[config.mk]
export PLATFORM = ihp-sg13g2
export DESIGN_NAME = riscv_dm_axil_sri_bridge
export DESIGN_NICKNAME = d
export VERILOG_FILES = /design/src/rtl/riscv_dm_pkg.sv /design/src/rtl/riscv_dm_axil_sri_bridge.sv
export SDC_FILE = /design/constraint.sdc
export NUM_CORES = 1
export LEC_CHECK = 0
export ABC_AREA = 1
export BUFFER_PORTS_ARGS = -buffer_cell sg13g2_buf_2
export CAP_MARGIN = 20
export CORE_MARGIN = 20
export CORE_UTILIZATION = 45
export CTS_BUF_LIST = sg13g2_buf_8
export CTS_CLUSTER_SIZE = 5
export DETAILED_ROUTE_END_ITERATION = 10
export HOLD_SLACK_MARGIN = 0.15
export PLACE_DENSITY = 0.8
export SLEW_MARGIN = 20
export SYNTH_ARGS = -nofsm -noshare
export SYNTH_HDL_FRONTEND = slang
export SYNTH_SLANG_ARGS = --single-unit
[constraint.sdc]
create_clock -name clk_i -period 1.3 [get_ports clk_i]
set_clock_uncertainty 0.15 [all_clocks]
set_input_delay 0.195 -clock clk_i [delete_from_list [all_inputs] [get_ports clk_i]]
set_output_delay 0.195 -clock clk_i [all_outputs]
set_load 0.03 [all_outputs]
[src/rtl/riscv_dm_pkg.sv]
// ----------------------------------------------------------------------------
// riscv_dm_pkg
// Shared types for the RISC-V Debug Module and its AXI4-Lite to SRI bridge.
//
// Contents:
//   axi_resp_t          - 2-bit AXI response code plus OKAY/SLVERR/DECERR
//   sri_bridge_state_t  - bridge FSM states (IDLE, ISSUE, CAPTURE, RESP)
//   SRI_DATA_WIDTH      - data width of the SRI responder port
//   SRI_BE_WIDTH        - byte-enable width of the SRI responder port
// ----------------------------------------------------------------------------
package riscv_dm_pkg;

    localparam int unsigned SRI_DATA_WIDTH = 64;
    localparam int unsigned SRI_BE_WIDTH   = SRI_DATA_WIDTH / 8;

    typedef logic [1:0] axi_resp_t;

    localparam axi_resp_t AXI_RESP_OKAY   = 2'b00;
    localparam axi_resp_t AXI_RESP_SLVERR = 2'b10;
    localparam axi_resp_t AXI_RESP_DECERR = 2'b11;

    typedef enum logic [1:0] {
        IDLE    = 2'd0,
        ISSUE   = 2'd1,
        CAPTURE = 2'd2,
        RESP    = 2'd3
    } sri_bridge_state_t;

endpackage

[src/rtl/riscv_dm_axil_sri_bridge.sv]
// ----------------------------------------------------------------------------
// riscv_dm_axil_sri_bridge
// AXI4-Lite slave that turns single AXI reads/writes into accesses on the
// Debug Module's SRI responder port (progbuf/data/flags window). One
// transaction is in flight at a time; the SRI has a fixed one-cycle latency.
// Addresses outside the window are answered with DECERR and never reach SRI.
//
// Ports:
//   clk_i, rstn_i            clock, synchronous active-low reset
//   s_aw*/s_w*/s_b*          AXI4-Lite write address, data and response
//   s_ar*/s_r*               AXI4-Lite read address and data/response
//   sri_addr_o/sri_en_o/sri_we_o/sri_wdata_o/sri_be_o
//                            registered SRI request, sri_en_o one cycle wide
//   sri_rdata_i/sri_error_i  SRI reply, valid the cycle after sri_en_o
// ----------------------------------------------------------------------------
module riscv_dm_axil_sri_bridge
    import riscv_dm_pkg::*;
#(
    parameter int unsigned               AXI_ADDR_WIDTH = 20,
    parameter int unsigned               AXI_DATA_WIDTH = 64,
    parameter int unsigned               SRI_ADDR_WIDTH = 6,
    parameter logic [AXI_ADDR_WIDTH-1:0] BASE_ADDR      = '0
) (
    input  logic                      clk_i,
    input  logic                      rstn_i,

    input  logic                      s_awvalid_i,
    output logic                      s_awready_o,
    input  logic [AXI_ADDR_WIDTH-1:0] s_awaddr_i,
    input  logic                      s_wvalid_i,
    output logic                      s_wready_o,
    input  logic [63:0]               s_wdata_i,
    input  logic [7:0]                s_wstrb_i,
    output logic                      s_bvalid_o,
    input  logic                      s_bready_i,
    output logic [1:0]                s_bresp_o,

    input  logic                      s_arvalid_i,
    output logic                      s_arready_o,
    input  logic [AXI_ADDR_WIDTH-1:0] s_araddr_i,
    output logic                      s_rvalid_o,
    input  logic                      s_rready_i,
    output logic [63:0]               s_rdata_o,
    output logic [1:0]                s_rresp_o,

    output logic [SRI_ADDR_WIDTH-1:0] sri_addr_o,
    output logic                      sri_en_o,
    output logic                      sri_we_o,
    output logic [63:0]               sri_wdata_o,
    output logic [7:0]                sri_be_o,
    input  logic [63:0]               sri_rdata_i,
    input  logic                      sri_error_i
);

    // The SRI port is a fixed 64-bit interface and the window base must be
    // aligned to the window size, otherwise the decode below is meaningless.
    if (AXI_DATA_WIDTH != SRI_DATA_WIDTH) begin : g_bad_data_width
        $error("riscv_dm_axil_sri_bridge: AXI_DATA_WIDTH must be 64");
    end
    if (BASE_ADDR[SRI_ADDR_WIDTH-1:0] != '0) begin : g_bad_base_addr
        $error("riscv_dm_axil_sri_bridge: BASE_ADDR must be window aligned");
    end

    sri_bridge_state_t         state;
    sri_bridge_state_t         state_next;

    // prio_wr set means the write side wins the next contended grant.
    logic                      prio_wr;
    logic                      kind_wr;
    axi_resp_t                 resp_q;
    logic [63:0]               rdata_q;

    logic                      wr_cand;
    logic                      rd_cand;
    logic                      grant_wr;
    logic                      grant_rd;
    logic                      grant;
    logic [AXI_ADDR_WIDTH-1:0] grant_addr;
    logic                      grant_hit;
    axi_resp_t                 cap_resp;
    logic [63:0]               cap_rdata;
    logic                      resp_phase;
    logic                      handshake;

    // Arbitration: an AW without its W (or the reverse) is not a candidate,
    // so it cannot hold off a pending read. Readys are only ever offered in
    // IDLE and never while reset is being applied.
    assign wr_cand  = s_awvalid_i & s_wvalid_i;
    assign rd_cand  = s_arvalid_i;
    assign grant_wr = (state == IDLE) & rstn_i & wr_cand & (~rd_cand | prio_wr);
    assign grant_rd = (state == IDLE) & rstn_i & rd_cand & (~wr_cand | ~prio_wr);
    assign grant    = grant_wr | grant_rd;

    assign grant_addr = grant_wr ? s_awaddr_i : s_araddr_i;
    assign grant_hit  = (grant_addr[AXI_ADDR_WIDTH-1:SRI_ADDR_WIDTH] ==
                         BASE_ADDR[AXI_ADDR_WIDTH-1:SRI_ADDR_WIDTH]);

    // The SRI reply is only valid during CAPTURE; an errored access never
    // leaks the responder's data.
    assign cap_resp  = sri_error_i ? AXI_RESP_SLVERR : AXI_RESP_OKAY;
    assign cap_rdata = sri_error_i ? 64'd0 : sri_rdata_i;

    // The response is presented straight from the SRI reply in CAPTURE so a
    // hit answers two cycles after the address handshake; RESP then replays
    // the copy latched at the end of CAPTURE while the master stalls.
    assign resp_phase = (state == CAPTURE) | (state == RESP);
    assign handshake  = (s_bvalid_o & s_bready_i) | (s_rvalid_o & s_rready_i);

    // Next-state logic and the combinational AXI channel outputs.
    always_comb begin
        state_next  = state;
        s_awready_o = grant_wr;
        s_wready_o  = grant_wr;
        s_arready_o = grant_rd;
        s_bvalid_o  = resp_phase & kind_wr;
        s_rvalid_o  = resp_phase & ~kind_wr;
        s_bresp_o   = resp_q;
        s_rresp_o   = resp_q;
        s_rdata_o   = rdata_q;

        if (state == CAPTURE) begin
            s_bresp_o = cap_resp;
            s_rresp_o = cap_resp;
            s_rdata_o = cap_rdata;
        end

        case (state)
            IDLE: begin
                if (grant) begin
                    state_next = grant_hit ? ISSUE : RESP;
                end
            end
            ISSUE: begin
                state_next = CAPTURE;
            end
            CAPTURE: begin
                state_next = handshake ? IDLE : RESP;
            end
            RESP: begin
                if (handshake) begin
                    state_next = IDLE;
                end
            end
            default: begin
                state_next = IDLE;
            end
        endcase
    end

    // State register, request latches and the response holding registers.
    // The SRI request fields are loaded at grant time so they are already
    // stable when sri_en_o rises in ISSUE.
    always_ff @(posedge clk_i) begin
        if (!rstn_i) begin
            state       <= IDLE;
            prio_wr     <= 1'b1;
            kind_wr     <= 1'b0;
            resp_q      <= AXI_RESP_OKAY;
            rdata_q     <= '0;
            sri_addr_o  <= '0;
            sri_en_o    <= 1'b0;
            sri_we_o    <= 1'b0;
            sri_wdata_o <= '0;
            sri_be_o    <= '0;
        end else begin
            state    <= state_next;
            sri_en_o <= grant & grant_hit;

            if (grant) begin
                prio_wr     <= grant_rd;
                kind_wr     <= grant_wr;
                sri_we_o    <= grant_wr;
                sri_addr_o  <= grant_addr[SRI_ADDR_WIDTH-1:0];
                sri_wdata_o <= grant_wr ? s_wdata_i : 64'd0;
                sri_be_o    <= grant_wr ? s_wstrb_i : 8'hFF;
                if (!grant_hit) begin
                    resp_q  <= AXI_RESP_DECERR;
                    rdata_q <= '0;
                end
            end

            if (state == CAPTURE) begin
                resp_q  <= cap_resp;
                rdata_q <= cap_rdata;
            end
        end
    end

endmodule

[ihp-sg13g2_excerpts/config.mk]
# Excerpt of ihp-sg13g2/config.mk
# A value set with ?= is a default, which the design's own settings replace.
export DONT_USE_CELLS += \
sg13g2_lgcp_1 \
sg13g2_sighold \
sg13g2_slgcp_1 \
sg13g2_dfrbp_2
export IO_PLACER_V ?= Metal2
export IO_PLACER_H ?= Metal3
export CORE_MARGIN ?= 17.5
export PLACE_DENSITY ?= 0.65
export MIN_ROUTING_LAYER    ?= Metal2
export MAX_ROUTING_LAYER    ?= Metal5
[ihp-sg13g2_excerpts/tech.lef]
# Excerpt of ihp-sg13g2/lef/sg13g2_tech.lef
LAYER Metal1
  TYPE ROUTING ;
  DIRECTION HORIZONTAL ;
  PITCH 0.42 ;
  WIDTH 0.16 ;
END Metal1
LAYER Metal2
  TYPE ROUTING ;
  DIRECTION VERTICAL ;
  PITCH 0.48 ;
  WIDTH 0.20 ;
END Metal2
LAYER Metal3
  TYPE ROUTING ;
  DIRECTION HORIZONTAL ;
  PITCH 0.42 ;
  WIDTH 0.20 ;
END Metal3
LAYER Metal4
  TYPE ROUTING ;
  DIRECTION VERTICAL ;
  PITCH 0.48 ;
  WIDTH 0.20 ;
END Metal4
LAYER Metal5
  TYPE ROUTING ;
  DIRECTION HORIZONTAL ;
  PITCH 0.42 ;
  WIDTH 0.20 ;
END Metal5
# Excerpt of ihp-sg13g2/lef/sg13g2_stdcell.lef
SITE CoreSite
  CLASS CORE ;
  SIZE 0.48 BY 3.78 ;
END CoreSite
[ihp-sg13g2_excerpts/setRC.tcl]
# Excerpt of ihp-sg13g2/setRC.tcl
# kohm/um and pF/um, for estimates until the routed wires are extracted.
set_layer_rc -layer Metal2 -resistance 2.53519E-03 -capacitance 1.69121E-04
set_layer_rc -layer Metal3 -resistance 1.54329E-03 -capacitance 1.82832E-04
set_layer_rc -layer Metal4 -resistance 6.31424E-04 -capacitance 1.66454E-04
set_layer_rc -layer Metal5 -resistance 6.84051E-04 -capacitance 8.57431E-05
set_wire_rc -signal -resistance 2.07259E-03 -capacitance 1.73072E-04
set_wire_rc -clock -resistance 2.48603E-03 -capacitance 1.44812E-04
[ihp-sg13g2_excerpts/cells.lib]
/* Excerpt of the cell library that the flow read, with its values unchanged. Cells: for some kinds
   of gate, the type with the most total area after synthesis of run 1. It also covers part of the
   worst setup path after layout of run 1. Delay tables are given for some arcs of that path.
   Everything else is left out. */
/* ihp-sg13g2/lib/sg13g2_stdcell_typ_1p20V_25C.lib */
library (sg13g2_stdcell_typ_1p20V_25C) {
  delay_model : table_lookup;
  capacitive_load_unit (1,pf);
  leakage_power_unit : "1pW";
  time_unit : "1ns";
  voltage_unit : "1V";
  nom_temperature : 25;
  nom_voltage : 1.2;
  operating_conditions (sg13g2_stdcell_typ_1p20V_25C) {
    process : 1;
    temperature : 25;
    voltage : 1.2;
  }
  lu_table_template (TIMING_DELAY_7x7ds1) {
    variable_1 : input_net_transition;
    variable_2 : total_output_net_capacitance;
  }
  cell (sg13g2_dfrbpq_1) {
    area : 48.9888;
    cell_leakage_power : 510.516;
    pin (Q) {
      direction : "output";
      function : "IQ";
    }
    pin (CLK) {
      direction : "input";
      capacitance : 0.00276968;
    }
    pin (D) {
      direction : "input";
      capacitance : 0.00141962;
    }
    pin (RESET_B) {
      direction : "input";
      capacitance : 0.00508666;
    }
    ff (IQ,IQN) {
      clear : "RESET_B'";
      clocked_on : "CLK";
      next_state : "D";
    }
  }
  cell (sg13g2_inv_2) {
    area : 7.2576;
    pin (Y) {
      direction : "output";
      function : "!(A)";
      timing () {
        related_pin : "A";
        timing_sense : negative_unate;
        timing_type : combinational;
        cell_rise (TIMING_DELAY_7x7ds1) {
          index_1 ("0.0186, 0.0966, 0.174, 0.3294, 0.6408, 1.263, 2.5074");
          index_2 ("0.001, 0.0468, 0.078, 0.1296, 0.216, 0.36, 0.6");
          values ( \
            "0.0178818, 0.0843021, 0.127549, 0.198992, 0.318416, 0.517816, 0.849262", \
            "0.0336635, 0.126716, 0.171697, 0.243441, 0.362913, 0.562381, 0.893961", \
            "0.0413265, 0.160105, 0.210484, 0.285225, 0.40538, 0.604393, 0.936297", \
            "0.0504743, 0.212087, 0.275556, 0.362528, 0.490817, 0.692684, 1.02415", \
            "0.0607632, 0.287058, 0.372857, 0.486796, 0.641531, 0.862875, 1.20346", \
            "0.0707555, 0.383972, 0.507, 0.661913, 0.86813, 1.14253, 1.5285", \
            "0.0768273, 0.504002, 0.678295, 0.903117, 1.18919, 1.56176, 2.05379" \
          );
        }
      }
    }
    pin (A) {
      direction : "input";
      capacitance : 0.00567488;
    }
  }
  cell (sg13g2_nand2_1) {
    area : 7.2576;
    cell_leakage_power : 81.2456;
    pin (Y) {
      direction : "output";
      function : "!(A*B)";
    }
    pin (A) {
      direction : "input";
      capacitance : 0.00288593;
    }
    pin (B) {
      direction : "input";
      capacitance : 0.00297812;
    }
  }
  cell (sg13g2_nand3_1) {
    area : 9.072;
    pin (Y) {
      direction : "output";
      function : "!(A*B*C)";
      timing () {
        related_pin : "B";
        timing_sense : negative_unate;
        timing_type : combinational;
        cell_rise (TIMING_DELAY_7x7ds1) {
          index_1 ("0.0186, 0.0966, 0.174, 0.3294, 0.6408, 1.263, 2.5074");
          index_2 ("0.001, 0.0234, 0.039, 0.0648, 0.108, 0.18, 0.3");
          values ( \
            "0.0295372, 0.0930953, 0.136422, 0.208544, 0.327595, 0.527243, 0.85908", \
            "0.057047, 0.136423, 0.18092, 0.252667, 0.372284, 0.571684, 0.903882", \
            "0.0721303, 0.171405, 0.220565, 0.294749, 0.414805, 0.614123, 0.946171", \
            "0.0919035, 0.226326, 0.287454, 0.373062, 0.500542, 0.702267, 1.03455", \
            "0.116275, 0.306293, 0.388494, 0.499949, 0.652717, 0.873069, 1.21365", \
            "0.142293, 0.409546, 0.527117, 0.676919, 0.880621, 1.15463, 1.53984", \
            "0.164137, 0.535143, 0.703779, 0.922972, 1.20536, 1.57533, 2.06682" \
          );
        }
      }
    }
    pin (A) {
      direction : "input";
      capacitance : 0.00287977;
    }
    pin (B) {
      direction : "input";
      capacitance : 0.00300949;
    }
    pin (C) {
      direction : "input";
      capacitance : 0.00297917;
    }
  }
  cell (sg13g2_nor2_1) {
    area : 7.2576;
    cell_leakage_power : 82.9235;
    pin (Y) {
      direction : "output";
      function : "!(A+B)";
    }
    pin (A) {
      direction : "input";
      capacitance : 0.00304068;
    }
    pin (B) {
      direction : "input";
      capacitance : 0.00291906;
    }
  }
  cell (sg13g2_o21ai_1) {
    area : 9.072;
    cell_leakage_power : 126.64;
    pin (Y) {
      direction : "output";
      function : "!((A1+A2)*B1)";
    }
    pin (A1) {
      direction : "input";
      capacitance : 0.00337155;
    }
    pin (A2) {
      direction : "input";
      capacitance : 0.0033406;
    }
    pin (B1) {
      direction : "input";
      capacitance : 0.00320963;
    }
  }
}
-- Cells and area after synthesis of run 1, for the excerpt's cell types
- instances and area (library cell ; number ; total area (µm²)):
    dfrbpq_1 ; 149 ; 7299.3
    nor2_1 ; 152 ; 1103.2
    nand2_1 ; 149 ; 1081.4
    o21ai_1 ; 86 ; 780.2
    nand3_1 ; 8 ; 72.6
    inv_2 ; 3 ; 21.8
    types not in the excerpt (16) ; 239 ; 2075.1
    total ; 786 ; 12433.5

-- Worst setup path after layout of run 1, arc by arc
Loads are pin plus wire capacitance. Wire resistance can move a delay away from a plain table lookup.
- path type: reg2reg
- clock arrival at the launching flip-flop: 0.3021 ns
- arc by arc (library cell ; pins ; edge in and out ; input wire delay (ns) ; slew at the input (ns) ; fanout ; output load (pF) ; cell delay (ns) ; arrival at the output (ns)):
    dfrbpq_2 ; CLK to Q ; rise to fall ; 0.0000 ; 0.0250 ; 2 ; 0.0123 ; 0.1851 ; 0.4872
    buf_2 ; A to X ; fall to fall ; 0.0002 ; 0.0321 ; 1 ; 0.0093 ; 0.0786 ; 0.5660
    buf_8 ; A to X ; fall to fall ; 0.0000 ; 0.0273 ; 2 ; 0.0157 ; 0.0724 ; 0.6384
    buf_8 ; A to X ; fall to fall ; 0.0002 ; 0.0216 ; 4 ; 0.0231 ; 0.0722 ; 0.7108
    nor3_2 ; C to Y ; fall to rise ; 0.0003 ; 0.0239 ; 2 ; 0.0100 ; 0.0886 ; 0.7997
    buf_2 ; A to X ; rise to rise ; 0.0001 ; 0.0976 ; 1 ; 0.0151 ; 0.1156 ; 0.9154
    nand2_2 ; A to Y ; rise to fall ; 0.0003 ; 0.0435 ; 2 ; 0.0231 ; 0.0860 ; 1.0017
    inv_2 ; A to Y ; fall to rise ; 0.0004 ; 0.0901 ; 2 ; 0.0220 ; 0.0736 ; 1.0758
    buf_1 ; A to X ; rise to rise ; 0.0001 ; 0.0626 ; 1 ; 0.0117 ; 0.0998 ; 1.1758
    nand3_1 ; A to Y ; rise to fall ; 0.0002 ; 0.0566 ; 2 ; 0.0127 ; 0.1305 ; 1.3065
    nand3_1 ; B to Y ; fall to rise ; 0.0002 ; 0.1344 ; 1 ; 0.0084 ; 0.0940 ; 1.4007
    buf_4 ; A to X ; rise to rise ; 0.0001 ; 0.0721 ; 2 ; 0.0362 ; 0.1280 ; 1.5287
    inv_8 ; A to Y ; rise to fall ; 0.0011 ; 0.0524 ; 5 ; 0.0650 ; 0.0458 ; 1.5756
    buf_16 ; A to X ; fall to fall ; 0.0010 ; 0.0362 ; 8 ; 0.0710 ; 0.0837 ; 1.6603
    buf_8 ; A to X ; fall to fall ; 0.0011 ; 0.0288 ; 8 ; 0.0580 ; 0.0877 ; 1.7492
    nor2_1 ; B to Y ; fall to rise ; 0.0003 ; 0.0361 ; 1 ; 0.0106 ; 0.0985 ; 1.8480
- arrival time: 1.8481 ns
- required time: 1.3177 ns
- path slack: -0.5304 ns

==> out/metrics.csv, run 1 <==
metric,value,unit
Clk pwr share,0.257,
initial antenna violation count,0,
Clock transition at path regs,30,ps
fin util,0.893,
final hold violation count,0,
hold endpoint,rdata_q[5],
1st-pass router iterations,5,
headroom to the max-slew limit,0.909,
maxcap violations,0,
Final #Nets,1897,
Core Region,27000,um^2
Post-Place Cells,1403,
tap cells,0,
cell count after synthesis,786,
# IOs,337,
Slew Limit Fails,0,
"Seq/Total Area, Yosys",0.587,
non-filler instance count after layout,1722,
placed cell areas,17800,um^2
Setup WS post-layout,-530,ps
largest net degree at the start of global routing,17,
GR Overflow Total,0,
P_sw,5.18,mW
switching share of power,0.292,
CP max FO,8,
DR DRC count,0,
Initial Util,0.461,
RR Endpoint,rdata_q[32],
status,"finished, violations left",
R2R Path Start,state[1],
H-tree depth,5,
design area,24100,um^2
# setup viols final,220,
First DRT Iteration DRCs,1233,
die height,206,um
Setup CP Type,flop to flop,
post-synth cell types,22,
share of cells above drive strength 1,0.354,
Die Width,206,um
Fmax,0.546,GHz
Critical Path AT,1850,ps
r2r setup slk,-530,ps
Worst Tran Pin Value,228,ps
Logic pwr share,0.350,
GRT Total Usage,0.155,
worst skew pair latency,300,ps
CP endpoint kind,flop,
Via density,6.12,
remaining antenna violation count,0,
Min-Delay Startpoint,sri_rdata_i[5],
CP Launch Type,flop,
unrepaired setup endpoints after global routing,yes,
first-pass GRT wire length,72800,um
Synth Warn #,1,
Worst VDD drop,0.0154,V
Diodes inserted,0,
violated checks,"fanout limit, setup timing",
dpl hpwl,27500,um
Num Clock Sinks,149,
crit path time final,1830,ps
Leakage Power,497,nW
vias in the first global route,9181,
Max Root-Sink Buffers,3,
# rows,43,
Pwr per Cell Area,736,nW/um^2
hold crit path type,input port to flop,
Seq cells post-synth,149,
Via Count,10500,
Filler Cell Count,617,
Seq pwr share,0.393,
CTS tree,built,
I/O Buffers,336,
Hold Path Stages,6,
period utilization,1.41,
Wirelength per Cell,35.9,um
cell area after synthesis,12400,um^2
Worst EP required,1320,ps
Root Driver,buf_8,
max-fanout violation count,1,
Worst R2R Path Depth,15,
gpl congestion,0.639,
final wirelength,61900,um
Layout Area Growth over Synthesis,93.9,%
clock buffer count from CTS,49,
Total Die Area,42500,um^2
synthesized area per cell,15.8,um^2
hold buffers post-CTS,148,
P_int,12.6,mW
## synth_stat cells
cell type	count	share of area
dfrbpq_1	149	0.59
nand3_1	8	0.0058
o21ai_1	86	0.063
nand2_2	1	0.00088
a21o_1	1	0.0010
inv_1	80	0.035
nor2b_1	3	0.0022
buf_8	6	0.011
buf_4	7	0.0082
nor2_1	152	0.089
nor3_2	1	0.0013
buf_1	33	0.019
nor2_2	2	0.0018
inv_2	3	0.0018
inv_4	1	0.00088
nand2b_1	7	0.0051
a22oi_1	64	0.056
buf_2	13	0.0095
nand2_1	149	0.087
tiehi	1	0.00058
nand4_1	1	0.00088
a21oi_1	18	0.013
## power by group through the flow
stage	registers, mW	logic (mW)	clock network, mW
after global routing	7.00	6.45	4.73
after CTS	6.93	4.48	4.25
after global placement	6.97	3.64	0
final	6.98	6.22	4.56
after detailed placement	6.98	3.70	0
after floorplan	7.13	1.85	0
## worst max-delay path, cell delays in order, from the launching register on
cell and delay (ps):
dfrbpq_2 190, buf_2 80, buf_8 70, buf_8 70, nor3_2 90, buf_2 120, nand2_2 90, inv_2 70
buf_1 100, nand3_1 130, nand3_1 90, buf_4 130, inv_8 50, buf_16 80, buf_8 90, nor2_1 100
## cells by family (layout without fill, tap and decap cells)
group / after synthesis / count (layout) / share of synthesized area
AOI/OAI and AO/OA: 169 / 169 / 0.133
other: 1 / 149 / 0.000584
buffers and inverters: 143 / 931 / 0.0860
DFF: 149 / 149 / 0.587
and+or+nand+nor: 324 / 324 / 0.194
## state kept, by name, indices dropped and copies added, names as in the netlist
register and flops:
kind_wr 1, prio_wr 1, rdata_q 64, resp_q 2
sri_addr_o 6, sri_be_o 8, sri_en_o 1, sri_wdata_o 64
state 2
## stage by stage
stage	worst slack [ps]	hold WS (ps)	TNS (ps)	power, mW
final	-530	164	-78050	17.8
after floorplan	-34.2	135	-1280	8.98
after CTS	-343	60.7	-35320	15.7
after detailed placement	-126	135	-10940	10.7
after global routing	-575	155	-90080	18.2
after global placement	-78.9	131	-5850	10.6
## cells in the final DEF, fill, tap and decap left out, types with 2 or more instances in the layout
master | netlist | layout
dfrbpq_2 | 0 | 2
a21oi_1 | 18 | 7
buf_1 | 33 | 207
nand2_2 | 1 | 45
nand2_1 | 149 | 105
buf_8 | 6 | 97
buf_4 | 7 | 12
inv_1 | 80 | 87
dlygate4sd3_1 | 0 | 148
nor2_1 | 152 | 93
buf_2 | 13 | 347
nand3_1 | 8 | 8
tiehi | 1 | 149
a22oi_1 | 64 | 64
dfrbpq_1 | 149 | 147
nor2b_1 | 3 | 2
nand2b_1 | 7 | 7
inv_2 | 3 | 6
nor2_2 | 2 | 61
buf_16 | 0 | 25
o21ai_1 | 86 | 86
a21oi_2 | 0 | 11
## routing by layer
metal | wire [um] | part of all wire | global-route usage | vias up
Metal5 | 120 | 0.0019 | 0 | -
Metal4 | 9760 | 0.16 | 0.0184 | 26
Metal3 | 22800 | 0.37 | 0.209 | 1100
Metal2 | 29200 | 0.47 | 0.420 | 5069
Metal1 | - | - | - | 4350
## area by class of cell
cell class	instances	area (um^2)	area share
clock buffer	49	1160	0.0479
clock inverter	11	59.9	0.00248
inverter	84	510	0.0211
multi-input combinational	493	4500	0.187
sequential	149	7300	0.303
tie	149	1080	0.0448
timing repair buffer	787	9510	0.394
## worst max-delay path by stage
stage	start	end	slack, ps
2_1_floorplan	state[1]	s_rresp_o[1]	-30
3_3_place_gp	s_wvalid_i	rdata_q[54]	-80
3_5_place_dp	s_arvalid_i	rdata_q[38]	-130
4_1_cts	state[1]	s_rdata_o[35]	-340
5_1_grt	state[1]	rdata_q[32]	-570
6_report	state[1]	rdata_q[32]	-530
## timing repair
| item | 4_1_cts | 5_1_grt |
|---|---|---|
| pin swaps | 13 | 33 |
| setup endpoints to repair | 205 | 219 |
| setup buffers | 81 | 55 |
| endpoints found under the hold margin | 139 | 1 |
| gates resized for setup | 73 | 193 |
No activity file was read; power rests on OpenSTA's default activity.
==> run 2: changes to the inputs <==
Settings changed: CORE_UTILIZATION 45 to 50, GPL_TIMING_DRIVEN set to 0, PLACE_DENSITY 0.8 to 0.84.
Clock period 1.3 ns to 1.75 ns, I/O delays scaled along.
==> run 2 against run 1 <==
The run still ends with fanout limit, setup timing unresolved. Die area fell by 8.1%. Non-clock buffer count shrank 18. First-iteration DRC count up 24%. Sequential share of layout area up 1.2 points. Global-route usage rose by 3.4 points. Total power fell by 27%. Flip-flop and latch count unchanged. Clock power down 26%. Hold slack worse by 29 ps. Cell count fell by 1.0%. Via count grew 2.4%. Clock-buffer cell count unchanged. Largest cell class unchanged. Largest power group unchanged.
==> out/metrics.csv, run 2 (same netlist as run 1, synthesis figures left out) <==
metric,value,unit,change
Setup WS post-layout,-244,ps,+286 ps
Pwr per Cell Area,561,nW/um^2,-24%
most frequent cells in the layout,"buf_2 (372), buf_1 (195), dfrbpq_1 (149), tiehi (149), dlygate4sd3_1 (138)",,
placed cell areas,16900,um^2,-4.9%
final hold violation count,0,,unchanged
# IOs,337,,unchanged
Fin Setup TNS,-8880,ps,+69180 ps
Setup CP Type,flop to primary output,,
Final #Nets,1879,,-0.95%
GR Overflow Total,0,,unchanged
CP max FO,8,,unchanged
Total Die Area,39100,um^2,-8.1%
initial antenna violation count,0,,unchanged
violated checks,"fanout limit, setup timing",,
Wirelength per Cell,37.6,um,+4.7%
wire length on Metal4,10600,um,+8.8%
wire length on Metal3,24900,um,+9.2%
Root Driver,buf_8,,
max-fanout violation count,1,,unchanged
# setup viols final,91,,-59%
dpl hpwl,28100,um,+2.1%
tap cells,0,,unchanged
GRT Total Usage,0.189,,+0.0341
Worst EP required,1340,ps,+20 ps
headroom to the max-slew limit,0.898,,-0.0107
Layout Area Growth over Synthesis,86.7,%,
CP endpoint kind,primary output,,
CP startpoint,state[1],,
Via Count,10800,,+2.4%
maxcap violations,0,,unchanged
CP Launch Type,flop,,
1st-pass router iterations,5,,unchanged
Total Power,13.0,mW,-27%
first-pass GRT wire length,81600,um,+12%
final wirelength,64100,um,+3.6%
Critical Path AT,1580,ps,-270 ps
largest net degree at the start of global routing,17,,unchanged
period utilization,1.14,,
Diodes inserted,0,,unchanged
Worst VDD drop,0.0154,V,+0.17%
vias in the first global route,9867,,+7.5%
hold crit path type,input port to flop,,
Die Width,198,um,-4.1%
unrepaired setup endpoints after global routing,yes,,
Leakage Power,378,nW,-24%
DR DRC count,0,,unchanged
# rows,41,,-4.7%
Max Root-Sink Buffers,3,,unchanged
Clock transition at path regs,30,ps,about the same
remaining antenna violation count,0,,unchanged
share of cells above drive strength 1,0.350,,-0.00447
crit path time final,1990,ps,
design area,23200,um^2,-3.7%
gpl congestion,0.649,,+1.5%
Min-Delay Startpoint,s_araddr_i[3],,
Worst Tran Pin Value,255,ps,+26.9 ps
Routed Metal2 length,28400,um,-2.7%
hold slack,135,ps,-29.1 ps
Filler Cell Count,431,,-30%
R2R Path Start,state[1],,
worst slack at placement,-302,ps,-176 ps
Initial Util,0.510,,+0.0490
"most common cell after layout, fill and taps aside",buf_2,,
Slew Limit Fails,0,,unchanged
Core Region,24400,um^2,-9.6%
Largest regs,"rdata_q (64), sri_wdata_o (64), sri_be_o (8)",,
worst skew pair latency,300,ps,about the same
CTS tree,built,,
status,"finished, violations left",,
die height,198,um,-4.1%
clock buffer count from CTS,49,,unchanged
First DRT Iteration DRCs,1535,,+24%
I/O Buffers,335,,-0.30%
Num Clock Sinks,149,,unchanged
H-tree depth,5,,unchanged
Top Metal Used,Metal5,,
Fmax,0.501,GHz,
Via density,6.34,,+3.5%
==> run 2: changes by cell type in the layout (fill, tap and decap cells not counted), moves of 11 or more <==
cell / delta
nand2_2: +31
nand2_1: -31
nor2_1: +34
buf_1: -12
buf_2: +25
buf_16: -11
buf_8: -15
nor2_2: -34
==> run 2: area by class of cell <==
type | instances | area, um^2 | share of cell area
clock inverter | 11 | 59.9 | 0.00258
inverter | 84 | 486 | 0.0209
sequential | 149 | 7300 | 0.314
timing repair buffer | 711 | 7870 | 0.339
clock buffer | 49 | 1160 | 0.0498
buffer | 58 | 836 | 0.0360
multi-input combinational | 493 | 4430 | 0.191
tie | 149 | 1080 | 0.0466
==> run 2: where the power goes <==
part | total (mW) | internal [mW] | switching (mW)
logic | 4.45 | 1.99 | 2.46
registers | 5.19 | 5.05 | 0.138
clock network | 3.39 | 2.07 | 1.32
==> run 2: worst paths after layout <==
| path | to | slack, ps | cells past startpoint |
|---|---|---|---|
| worst max-delay path | s_rdata_o[34] | -240 | 12 |
| worst min-delay path | sri_addr_o[3] | 130 | 4 |
| worst max register to register | rdata_q[11] | -130 | 19 |
| worst min register to register | sri_wdata_o[26] | 170 | 2 |
==> run 2: stage by stage <==
step                      std cells   util
after floorplan                 934      -
after global placement         1269  0.678
after detailed placement       1324  0.695
after CTS                      1702  0.917
after global routing           1704  0.951
final                          1704  0.951
==> run 2: critical path, cell delays in order (launching register included) <==
cell	delay, ps
dfrbpq_1	190
buf_8	90
inv_8	20
nor2_2	100
inv_2	60
nor2_2	90
buf_8	100
buf_16	90
buf_8	90
buf_16	80
nand2_2	60
o21ai_1	120
buf_2	200
==> run 2: per-layer routing <==
metal	vias to the layer above	track usage
Metal1	4318	-
Metal2	5211	0.491
Metal3	1237	0.255
Metal4	29	0.0428
Metal5	-	0
==> run 2: timing repair <==
action                                 in CTS  in global routing
hold buffers                              139                  0
setup buffers                             183                 73
setup endpoints to repair                 118                190
endpoints found under the hold margin     126                  0
pin swaps                                  12                 20
resized for setup                         102                177
==> run 3: changes to the inputs <==
Settings changed: ABC_AREA 1 to not set.
==> run 3 against run 2 <==
The flow still finishes with violations (fanout limit, setup timing). Via count decreased by 14%. Clock-buffer cell count unchanged. Largest cell class unchanged. Hold slack gained 25 ps.
==> out/metrics.csv, run 3 <==
metric,value,unit,change
most frequent cells in the layout,"buf_2 (339), dlygate4sd3_1 (158), tiehi (149)",,
1st-pass router iterations,5,,unchanged
Final #Nets,1705,,-9.3%
GR Overflow Total,0,,unchanged
period utilization,1.02,,-0.118
hold crit path type,flop to flop,,
Worst EP required,1340,ps,about the same
R2R Path Start,state[0],,
share of cells above drive strength 1,0.345,,-0.00467
tap cells,0,,unchanged
"most common cell after layout, fill and taps aside",buf_2,,
grt Metal2 use,0.446,,-0.0453
Total Power,10.9,mW,-16%
synthesized area per cell,18.4,um^2,+16%
Die Width,200,um,+0.98%
status,"finished, violations left",,
H-tree depth,5,,unchanged
gpl congestion,0.603,,-7.0%
Via Count,9302,,-14%
Diodes inserted,0,,unchanged
Via density,6.08,,-4.0%
Synth Flop Type,dfrbpq_1,,
Leakage Power,421,nW,+12%
first-pass GRT wire length,71800,um,-12%
worst-path cell with the longest stage delay,o21ai_1,,
Setup WS post-layout,-38.1,ps,+206 ps
post-synthesis simple-gate area fraction,0.220,,+0.0267
vias in the first global route,8586,,-13%
final wirelength,54400,um,-15%
cell area after synthesis,12700,um^2,+2.5%
Worst R2R Path Depth,14,,-5
design area,22400,um^2,-3.7%
Clock transition at path regs,20,ps,about the same
Setup CP Type,input port to primary output,,
RR Endpoint,rdata_q[55],,
Slew Limit Fails,0,,unchanged
Fmax,0.559,GHz,+12%
I/O Buffers,334,,-0.30%
DR DRC count,0,,unchanged
Yosys top cell area share,0.573,,-0.0141
Filler Cell Count,597,,+39%
Initial Util,0.516,,+0.00627
CP cell instances,"buf_1, buf_1, buf_1, buf_1, nand2b_1, o21ai_1, buf_2",,
hold slack,160,ps,+24.7 ps
CTS tree,built,,
"Seq/Total Area, Yosys",0.573,,-0.0141
GR Metal4 Demand/Resource,0.0329,,-0.00991
Wirelength per Cell,35.6,um,-5.4%
Yosys top cell by area,dfrbpq_1,,
Seq cells post-synth,149,,unchanged
CP max FO,8,,unchanged
mux cell area share after synthesis,0.0114,,+0.0114
r2r setup slk,20,ps,+150 ps
Setup crit end,s_rdata_o[43],,
Total Die Area,39900,um^2,+2.0%
clock buffer count from CTS,49,,unchanged
CP Launch Type,input port,,
Min-Delay Startpoint,sri_wdata_o[63],,
dpl hpwl,28800,um,+2.4%
Max Root-Sink Buffers,3,,unchanged
maxcap violations,0,,unchanged
initial antenna violation count,0,,unchanged
Core Region,24700,um^2,+1.2%
Critical Path AT,1380,ps,-200 ps
GRT Total Usage,0.167,,-0.0222
max-fanout violation count,1,,unchanged
unrepaired setup endpoints after global routing,yes,,
CP startpoint,sri_error_i,,
Layout Area Growth over Synthesis,75.5,%,
First DRT Iteration DRCs,1019,,-34%
Worst VDD drop,0.0103,V,-33%
final hold violation count,0,,unchanged
CP endpoint kind,primary output,,
top post-synthesis cells by area,"dfrbpq_1 (57%), nor2b_2 (6.0%), a22oi_1 (5.5%)",,
crit path time final,1790,ps,-206 ps
worst slack at placement,-593,ps,-290 ps
post-synth cell types,31,,+41%
Num Clock Sinks,149,,unchanged
Pwr per Cell Area,489,nW/um^2,-13%
remaining antenna violation count,0,,unchanged
violated checks,"fanout limit, setup timing",,
headroom to the max-slew limit,0.892,,-0.00615
# setup viols final,3,,-97%
most common cell in the netlist,dfrbpq_1,,
cell count after synthesis,694,,-12%
Root Driver,buf_8,,
xor/xnor share of the synthesized area,0,,unchanged
biggest cell delay along the critical path,200,ps,about the same
largest net degree at the start of global routing,17,,unchanged
Worst Tran Pin Value,270,ps,+15.4 ps
die height,200,um,+0.98%
# rows,41,,unchanged
Synth Warn #,1,,unchanged
"most used cell, CP",buf_1,,
worst skew pair latency,300,ps,about the same
Synth top cells by count,"dfrbpq_1 (149), nand2_1 (78), o21ai_1 (75)",,
placed cell areas,17200,um^2,+1.7%
# IOs,337,,unchanged
compound-cell area share of the yosys netlist,0.124,,-0.00904
GR Util Metal3,0.219,,-0.0363
Largest regs,"rdata_q (64), sri_wdata_o (64), sri_be_o (8)",,
largest family of logic cells by synthesized area,simple AND/OR/NAND/NOR gates,,
global route hottest layer,Metal2,,
run 3: cell types whose count changed in the layout (fill, tap and decap cells not counted), moves of 7 or more:
cell	change
buf_1	-61
nor2_2	-25
buf_8	-15
dlygate4sd3_1	+20
buf_2	-33
mux2_1	+8
inv_1	-68
o21ai_1	-11
nor2b_2	+60
nor2_1	-56
nand2_2	-67
nand3_1	-7
nand2b_1	+59
run 3: where the power goes:
group,switching [mW],internal [mW]
registers,0.0746,4.89
logic,1.37,1.33
clock network,1.19,2.07
total,2.63,8.30
run 3: area by class of cell:
cell class	instances	area (um^2)	area share
Inverter	12	79.8	0.00357
Clock buffer	49	1160	0.0517
Sequential cell	149	7300	0.327
Timing Repair Buffer	630	7110	0.318
Multi-Input combinational cell	472	4570	0.204
Clock inverter	11	59.9	0.00268
Tie cell	149	1080	0.0484
Buffer	58	1010	0.0450
run 3: routing by layer:
metal   vias to the layer above  part of all wire  routed length, um
Metal5                        -            0.0021                113
Metal4                       24              0.14               7360
Metal3                      858              0.38              20700
Metal1                     3965                 -                  -
Metal2                     4455              0.48              26300
run 3: worst min-delay path by stage:
stage	cells past startpoint	endpoint	slack, ps
6_report	2	sri_wdata_o[63]	160
3_3_place_gp	2	sri_addr_o[5]	130
2_1_floorplan	2	resp_q[0]	120
3_5_place_dp	2	sri_addr_o[4]	140
4_1_cts	2	sri_addr_o[0]	150
5_1_grt	2	sri_wdata_o[63]	170
run 3: logic make-up after synthesis:
logic type / Yosys count
flip-flops: 149
AO/OA/AOI/OAI: 160
multiplexers: 8
buffers and inverters: 72
AND/OR/NAND/NOR: 304
other: 1
run 3: critical path: cells and delay by family:
kind                   cells  cell delay [ps]
buffers and inverters      5              760
AO/OA/AOI/OAI              1              200
AND/OR/NAND/NOR            1              150
run 3: per-stage QoR:
stage / setup TNS, ps / instances / util
6_report: -55.1 / 1530 / 0.905
5_1_grt: -857 / 1530 / 0.905
4_1_cts: -565 / 1505 / 0.889
3_5_place_dp: -42180 / 1230 / 0.698
3_3_place_gp: 0 / 1176 / 0.682
2_1_floorplan: 0 / 842 / -
run 3: what timing repair did:
| action | in CTS | in global routing |
|---|---|---|
| endpoints found under the hold margin | 141 | 0 |
| setup buffers | 59 | 27 |
| pin swaps | 34 | 11 |
| resized for setup | 70 | 42 |
| setup endpoints to repair | 169 | 141 |
| hold buffers | 158 | 0 |
